File: src/rtl/mod_arith_pkg.sv
// Shared definitions for the word-serial modular arithmetic blocks (subtractor now, adder later).
// Holds the control state encoding and the default word-slicing geometry.
package mod_arith_pkg;

    typedef enum logic [1:0] {
        IDLE = 2'd0,
        SUB  = 2'd1,
        CORR = 2'd2,
        DONE = 2'd3
    } state_e;

    // Keeps the word counter at least one bit wide when there is a single word.
    function automatic int cnt_width(input int nw);
        return (nw > 1) ? $clog2(nw) : 1;
    endfunction

    localparam int DEF_DATA_WIDTH = 256;
    localparam int DEF_WORD_WIDTH = 64;
    localparam int NW             = DEF_DATA_WIDTH / DEF_WORD_WIDTH;
    localparam int CNT_W          = cnt_width(NW);

endpackage

File: src/rtl/word_add_cin.sv
// Combinational WORD_WIDTH-bit adder with carry-in and carry-out.
// One instance is time-shared across all words of an operand.
module word_add_cin #(
    parameter int WORD_WIDTH = 64
) (
    input  logic [WORD_WIDTH-1:0] a_i,
    input  logic [WORD_WIDTH-1:0] b_i,
    input  logic                  cin_i,
    output logic [WORD_WIDTH-1:0] sum_o,
    output logic                  cout_o
);

    logic [WORD_WIDTH:0] full_sum;

    assign full_sum = {1'b0, a_i} + {1'b0, b_i} + {{WORD_WIDTH{1'b0}}, cin_i};
    assign sum_o    = full_sum[WORD_WIDTH-1:0];
    assign cout_o   = full_sum[WORD_WIDTH];

endmodule

File: src/rtl/mod_subtractor_serial.sv
// Word-serial modular subtractor: r = (a - b) mod p, computed as a + ~b + 1 one word per cycle,
// followed by a word-serial add-back of p when the subtraction borrows.
module mod_subtractor_serial
    import mod_arith_pkg::*;
#(
    parameter int DATA_WIDTH = DEF_DATA_WIDTH,
    parameter int WORD_WIDTH = DEF_WORD_WIDTH
) (
    input  logic                  clk,
    input  logic                  rst,
    input  logic                  in_valid,
    output logic                  in_ready,
    input  logic [DATA_WIDTH-1:0] in_a,
    input  logic [DATA_WIDTH-1:0] in_b,
    input  logic [DATA_WIDTH-1:0] in_p,
    output logic                  out_valid,
    input  logic                  out_ready,
    output logic [DATA_WIDTH-1:0] out_r,
    output logic                  out_corr
);

    localparam int N_WORDS  = DATA_WIDTH / WORD_WIDTH;
    localparam int CNT_BITS = cnt_width(N_WORDS);
    localparam logic [CNT_BITS-1:0] LAST_WORD = CNT_BITS'(N_WORDS - 1);

    state_e                state_q, state_d;
    logic [CNT_BITS-1:0]   cnt_q, cnt_d;
    logic                  carry_q, carry_d;
    logic                  corr_q, corr_d;
    logic [DATA_WIDTH-1:0] a_q, a_d;
    logic [DATA_WIDTH-1:0] b_q, b_d;
    logic [DATA_WIDTH-1:0] p_q, p_d;
    logic [DATA_WIDTH-1:0] diff_q, diff_d;

    logic [WORD_WIDTH-1:0] a_word, b_word, p_word, diff_word;
    logic [WORD_WIDTH-1:0] op_x, op_y, add_sum;
    logic                  add_cout;
    logic                  last_word;

    assign a_word    = a_q[int'(cnt_q)*WORD_WIDTH +: WORD_WIDTH];
    assign b_word    = b_q[int'(cnt_q)*WORD_WIDTH +: WORD_WIDTH];
    assign p_word    = p_q[int'(cnt_q)*WORD_WIDTH +: WORD_WIDTH];
    assign diff_word = diff_q[int'(cnt_q)*WORD_WIDTH +: WORD_WIDTH];
    assign last_word = (cnt_q == LAST_WORD);

    // SUB pass feeds a + ~b; CORR pass feeds diff + p through the same adder.
    assign op_x = (state_q == SUB) ? a_word : diff_word;
    assign op_y = (state_q == SUB) ? ~b_word : p_word;

    word_add_cin #(
        .WORD_WIDTH (WORD_WIDTH)
    ) u_word_add (
        .a_i    (op_x),
        .b_i    (op_y),
        .cin_i  (carry_q),
        .sum_o  (add_sum),
        .cout_o (add_cout)
    );

    // NOTE: sequential state is updated with non-blocking assignments so every register samples pre-edge values.
    always_ff @(posedge clk or posedge rst) begin
        if (rst) begin
            state_q <= IDLE;
        end else begin
            state_q <= state_d;
        end
    end

    // NOTE: every always_comb output gets a default first so no path leaves it unassigned (no latch).
    always_comb begin
        state_d = state_q;
        unique case (state_q)
            IDLE: if (in_valid) state_d = SUB;
            SUB:  if (last_word) state_d = add_cout ? DONE : CORR;
            CORR: if (last_word) state_d = DONE;
            DONE: if (out_ready) state_d = IDLE;
            default: state_d = IDLE;
        endcase
    end

    always_comb begin
        cnt_d   = cnt_q;
        carry_d = carry_q;
        corr_d  = corr_q;
        a_d     = a_q;
        b_d     = b_q;
        p_d     = p_q;
        diff_d  = diff_q;
        unique case (state_q)
            IDLE: begin
                if (in_valid) begin
                    a_d     = in_a;
                    b_d     = in_b;
                    p_d     = in_p;
                    carry_d = 1'b1;
                    cnt_d   = '0;
                    corr_d  = 1'b0;
                end
            end
            SUB, CORR: begin
                diff_d[int'(cnt_q)*WORD_WIDTH +: WORD_WIDTH] = add_sum;
                carry_d = add_cout;
                cnt_d   = last_word ? '0 : cnt_q + CNT_BITS'(1);
                // A clear carry out of the top word of a + ~b + 1 means a < b.
                if (state_q == SUB && last_word && !add_cout) begin
                    corr_d  = 1'b1;
                    carry_d = 1'b0;
                end
            end
            default: ;
        endcase
    end

    // NOTE: operand and result registers are reset too, so an aborted operation leaves no stale data visible.
    always_ff @(posedge clk or posedge rst) begin
        if (rst) begin
            cnt_q   <= '0;
            carry_q <= 1'b0;
            corr_q  <= 1'b0;
            a_q     <= '0;
            b_q     <= '0;
            p_q     <= '0;
            diff_q  <= '0;
        end else begin
            cnt_q   <= cnt_d;
            carry_q <= carry_d;
            corr_q  <= corr_d;
            a_q     <= a_d;
            b_q     <= b_d;
            p_q     <= p_d;
            diff_q  <= diff_d;
        end
    end

    always_comb begin
        in_ready  = (state_q == IDLE);
        out_valid = (state_q == DONE);
        out_r     = diff_q;
        out_corr  = corr_q;
    end

endmodule

File: config.mk
export PLATFORM = ihp-sg13g2
export DESIGN_NAME = mod_subtractor_serial
export DESIGN_NICKNAME = d
export VERILOG_FILES = /design/src/rtl/mod_arith_pkg.sv /design/src/rtl/word_add_cin.sv /design/src/rtl/mod_subtractor_serial.sv
export SDC_FILE = /design/constraint.sdc
export NUM_CORES = 2
export LEC_CHECK = 0
export BUFFER_PORTS_ARGS = -buffer_cell sg13g2_buf_2
export CAP_MARGIN = 20
export CORE_MARGIN = 24
export CORE_UTILIZATION = 50
export CTS_CLUSTER_DIAMETER = 80
export CTS_CLUSTER_SIZE = 8
export DETAILED_ROUTE_END_ITERATION = 6
export PLACE_DENSITY = 0.79
export REMOVE_ABC_BUFFERS = 1
export SYNTH_ARGS = -nofsm -noshare
export SYNTH_HDL_FRONTEND = slang
export SYNTH_SLANG_ARGS = --single-unit
export TNS_END_PERCENT = 1
File: constraint.sdc
create_clock -name clk -period 25.6 [get_ports clk]
set_input_delay 5.12 -clock clk [delete_from_list [all_inputs] [get_ports clk]]
set_output_delay 5.12 -clock clk [all_outputs]
set_load 0.02 [all_outputs]
; ---- Word-level counts from Yosys, hierarchy flattened
; Index checks and enable logic that the tools add are counted.
[word_totals]
reg_bits = 1030
input_bits = 772
output_inout_bits = 259
word_cells = 56
[classes]
n_addsub = 4
eq_ne = 9
n_shift = 6
n_mux = 18
n_bitwise = 1
reduce_logical = 10
[op_table]
columns = op, n
row1 = 256-bit by 9-bit variable part select with 64-bit output, 4
row2 = 256-bit bitwise mux, 1
row3 = 64-bit by 33-bit variable shift with 256-bit output (first input constant), 1
row4 = 64-bit by 33-bit variable part select with 256-bit output, 1
row5 = 64-bit two-way mux, 2
row6 = 64-bit by 64-bit adder with 65-bit output, 1
row7 = 65-bit by 1-bit adder with 65-bit output, 1
row8 = 64-bit NOT, 1
row9 = 8-bit negation with 33-bit output, 1
row10 = 2-bit two-way mux, 6
row11 = 2-bit != test (second input constant), 4
row12 = 2-bit one-hot mux with 4 select lines, 1
row13 = 2-bit == test (second input constant), 3
row14 = 1-bit two-way mux, 5
row15 = 1-bit one-hot mux with 2 select lines, 2
row16 = 2-bit one-hot mux with 2 select lines, 1
row17 = 2-bit AND reduction, 2
row18 = 4-bit AND reduction, 1
row19 = 3-bit AND reduction, 1
row20 = 2-bit by 1-bit adder with 2-bit output (second input constant), 1
row21 = 2-bit by 1-bit == test with 1-bit output (second input constant), 1
row22 = 1-bit logical AND, 2
row23 = 2-bit zero test, 1
row24 = 2-bit by 1-bit != test with 1-bit output (second input constant), 1
row25 = 3 further kinds, 3

; ---- Depth between registers and ports, before layout
[logic_depth]
ltp_word = 9
ltp_mapped = 29
depth_no_buf = 19

; ---- By module
; From an unflattened synthesis, not the netlist that was laid out.
[unflattened]
hier_cells = 3801
hier_area_um2 = 94897.8
[by_module_without_submodules]
columns = mod, instances, cells_each, area_each_um2
row1 = mod_subtractor_serial, 1, 3094, 87740.6
row2 = word_add_cin, 1, 707, 7157.2

; ---- Least setup slack after synthesis
; Ideal clock, no wire load.
[synth_timing]
path_type = input to register
startpoint = input port in_valid
endpoint = register a_q[163]
setup_ns = 0.122
arrival_time_ns = 5.894
slack_ns = 19.584
stages = 6
cell_sequence = and2_1 -> buf_1 -> buf_1 -> buf_1 -> buf_1 -> mux2_1
[synth_between]
elab_chain_len = 1
[synth_rtl]
columns = element, line
row1 = start: declaration, mod_subtractor_serial.sv:11  ; input logic in_valid,
row2 = 2-bit AND reduction (no source line), n/a
row3 = end signal: assignment, mod_subtractor_serial.sv:120  ; a_q <= '0;
row4 = end signal: assignment, mod_subtractor_serial.sv:128  ; a_q <= a_d;
row5 = end: declaration, mod_subtractor_serial.sv:30  ; logic [DATA_WIDTH-1:0] a_q, a_d;
; No other way between the ends.
; A chain may end at the register's enable or synchronous reset.

==> impl_metrics.json <==
{
  "status": "complete, but fails checks",
  "violations": "fanout limit",
  "whs_path_depth": 2,
  "rows": 113,
  "drv_fanout": 1,
  "worst_slew_pin_slew_ns": 0.610,
  "die-area_um2": 228000,
  "via_per_inst": 6.89,
  "drt_iter0_drc": 2123,
  "die_width_um": 478,
  "grt_overflow": 0,
  "crit_fanout": 7,
  "crit_arrival_ns": 7.52,
  "cts_hold_buf": 0,
  "routabilityCongestion": 0.633,
  "wl_metal4_mm": 7.65,
  "drc_errors": 0,
  "synth_top_area_share_pct": 54.6,
  "tritoncts": "built",
  "final_cell_mix": "1030 x dfrbpq_1, 1030 x buf_2, 853 x mux2_1, 522 x buf_1, 390 x nand2_1",
  "maxCapViolations": 0,
  "place_hpwl_mm": 197,
  "period_share_pct": 28.4,
  "layout-drive-gt1-share_pct": 23.1,
  "netlist_instances": 3945,
  "cp-end-kind": "asynchronous set/reset pin",
  "yosysTopAreaCell": "dfrbpq_1",
  "syn_area_um2": 92400,
  "diodes": 0,
  "cts_buffers": 180,
  "grt_pass1_wl_mm": 335,
  "fin_util_pct": 60.0,
  "taps": 0,
  "cts-root-buf": "buf_16",
  "final.setup_skew_ns": 0.0167,
  "drtAntennaViolNets": 0,
  "antenna_found_initial": 0,
  "critPathMostFrequentCell": "buf_1",
  "cp_slowest_stage_delay_ns": 0.26,
  "crit_slowest_cell": "buf_1",
  "grt_usage_pct": 13.0,
  "boundaryPins": 1031,
  "max_slew_margin_pct": 75.7,
  "avgSynthCellArea_um2": 23.4,
  "metal2Wirelength_mm": 124,
  "grt_max_degree": 17,
  "layout_min_cycle_time_ns": 7.28,
  "rr_worst_depth": 26,
  "synth_cell_types": 39,
  "clk_pin_slew_ns": 0.02,
  "clkLatencyLatePin_ns": 0.42,
  "dieHeight_um": 478,
  "clkSinkCount": 1030,
  "rsz0062_at_grt": "no",
  "h-tree-depth": 5,
  "worstPathCellList": "buf_2, inv_1, buf_1, buf_1, buf_1, buf_1, buf_1, buf_1, buf_1, buf_1, buf_1, buf_1, buf_1",
  "synth_seq_cells": 1030,
  "max_freq_mhz": 137,
  "maxSlewViolCount": 0,
  "grt_pass1_vias": 38600,
  "path_class": "in2async",
  "core_um2": 183000,
  "finalSetupViolations": 0,
  "yosys_warnings": 1,
  "critPathRequiredTime_ns": 25.84,
  "ctsResizeCount": 0,
  "vias": 36900,
  "tns_ns": 0,
  "finalHoldViolations": 0,
  "start_util_pct": 50.3,
  "critPathLaunchType": "primary input",
  "clockBufferDepth": 4,
  "wirelength_mm": 239,
  "syn2layout_area_growth_pct": 19.2,
  "wl_metal3_mm": 107,
  "final_nets": 6124,
  "cts_setup_buffers": 0,
  "yosysSeqAreaShare_pct": 54.6,
  "drt_first_pass_iters": 5,
  "synth_area_leaders": "dfrbpq_1 55%, mux2_1 17%, mux4_1 9.7%, o21ai_1 3.8%, nand2_1 3.1%",
  "portBuffers": 1030,
  "hold_class": "reg2reg",
  "wl_per_cell_um": 44.6
}
routing by layer:
layer / GRT usage [%] / share of wire [%] / vias to the layer above
Metal4: 0.336 / 3.2 / 7
Metal5: 0 / 0.030 / -
Metal1: - / - / 18000
Metal3: 21.1 / 45 / 923
Metal2: 31.7 / 52 / 18000
critical path, delay by kind of cell:
family / cells / cell delay [ns]
buf+inv: 13 / 2.40
cells by family (layout without fill, tap and decap cells):
logic type,Yosys count,in the layout,synth area share (%)
buffers and inverters,391,1804,4.50
DFF,1030,1030,54.6
muxes,1087,1087,26.4
and+or+nand+nor,730,730,6.39
AOI/OAI and AO/OA,555,555,5.69
xor gates and xnor gates,152,152,2.39
worst paths after layout:
path                            slack, ns       start          to
worst max-delay path                18.32         rst    b_q[187]
worst min-delay path                 0.30  out_r[244]  out_r[244]
max in group clk                    18.53    in_valid    a_q[111]
min in group asynchronous            5.17         rst    b_q[221]
worst max register to register      19.08    cnt_q[1]  out_r[255]
worst min register to register       0.30  out_r[244]  out_r[244]
per-stage QoR:
step	std cells	worst slack [ns]	hold WS, ns	instance area, um2
after floorplan	3618	3.03	0.278	88600
after global placement	5170	17.99	0.282	102000
after detailed placement	5170	17.91	0.289	102000
after CTS	5358	18.41	0.294	110000
after global routing	5358	18.22	0.312	110000
final	5358	18.32	0.296	110000
synth_stat cells, drive strengths merged:
library cell,n
a21o,25
a21oi,121
a221oi,19
a22oi,5
and2,60
and3,8
and4,2
buf,327
dfrbpq,1030
inv,64
mux2,853
mux4,234
nand2,391
nand2b,35
nand3,18
nand3b,7
nand4,5
nor2,111
nor2b,29
nor3,30
nor4,8
o21ai,385
or2,19
or3,4
or4,3
xnor2,77
xor2,75
area by class of cell:
class	count	area, um2
Fill cell	8481	73400
Sequential cell	1030	50500
Multi-Input combinational cell	2524	37800
Timing Repair Buffer	1552	13100
Clock buffer	184	8350
Inverter	64	361
Clock inverter	4	36.3
sequential cells by signal, summed over array words and instances (netlist names):
register	cells
state_q	2
out_corr	1
cnt_q	2
carry_q	1
b_q	256
a_q	256
out_r	256
p_q	256
Power is not shown: default switching activity piles up to over one toggle a cycle in this logic, so the estimate is an artifact.
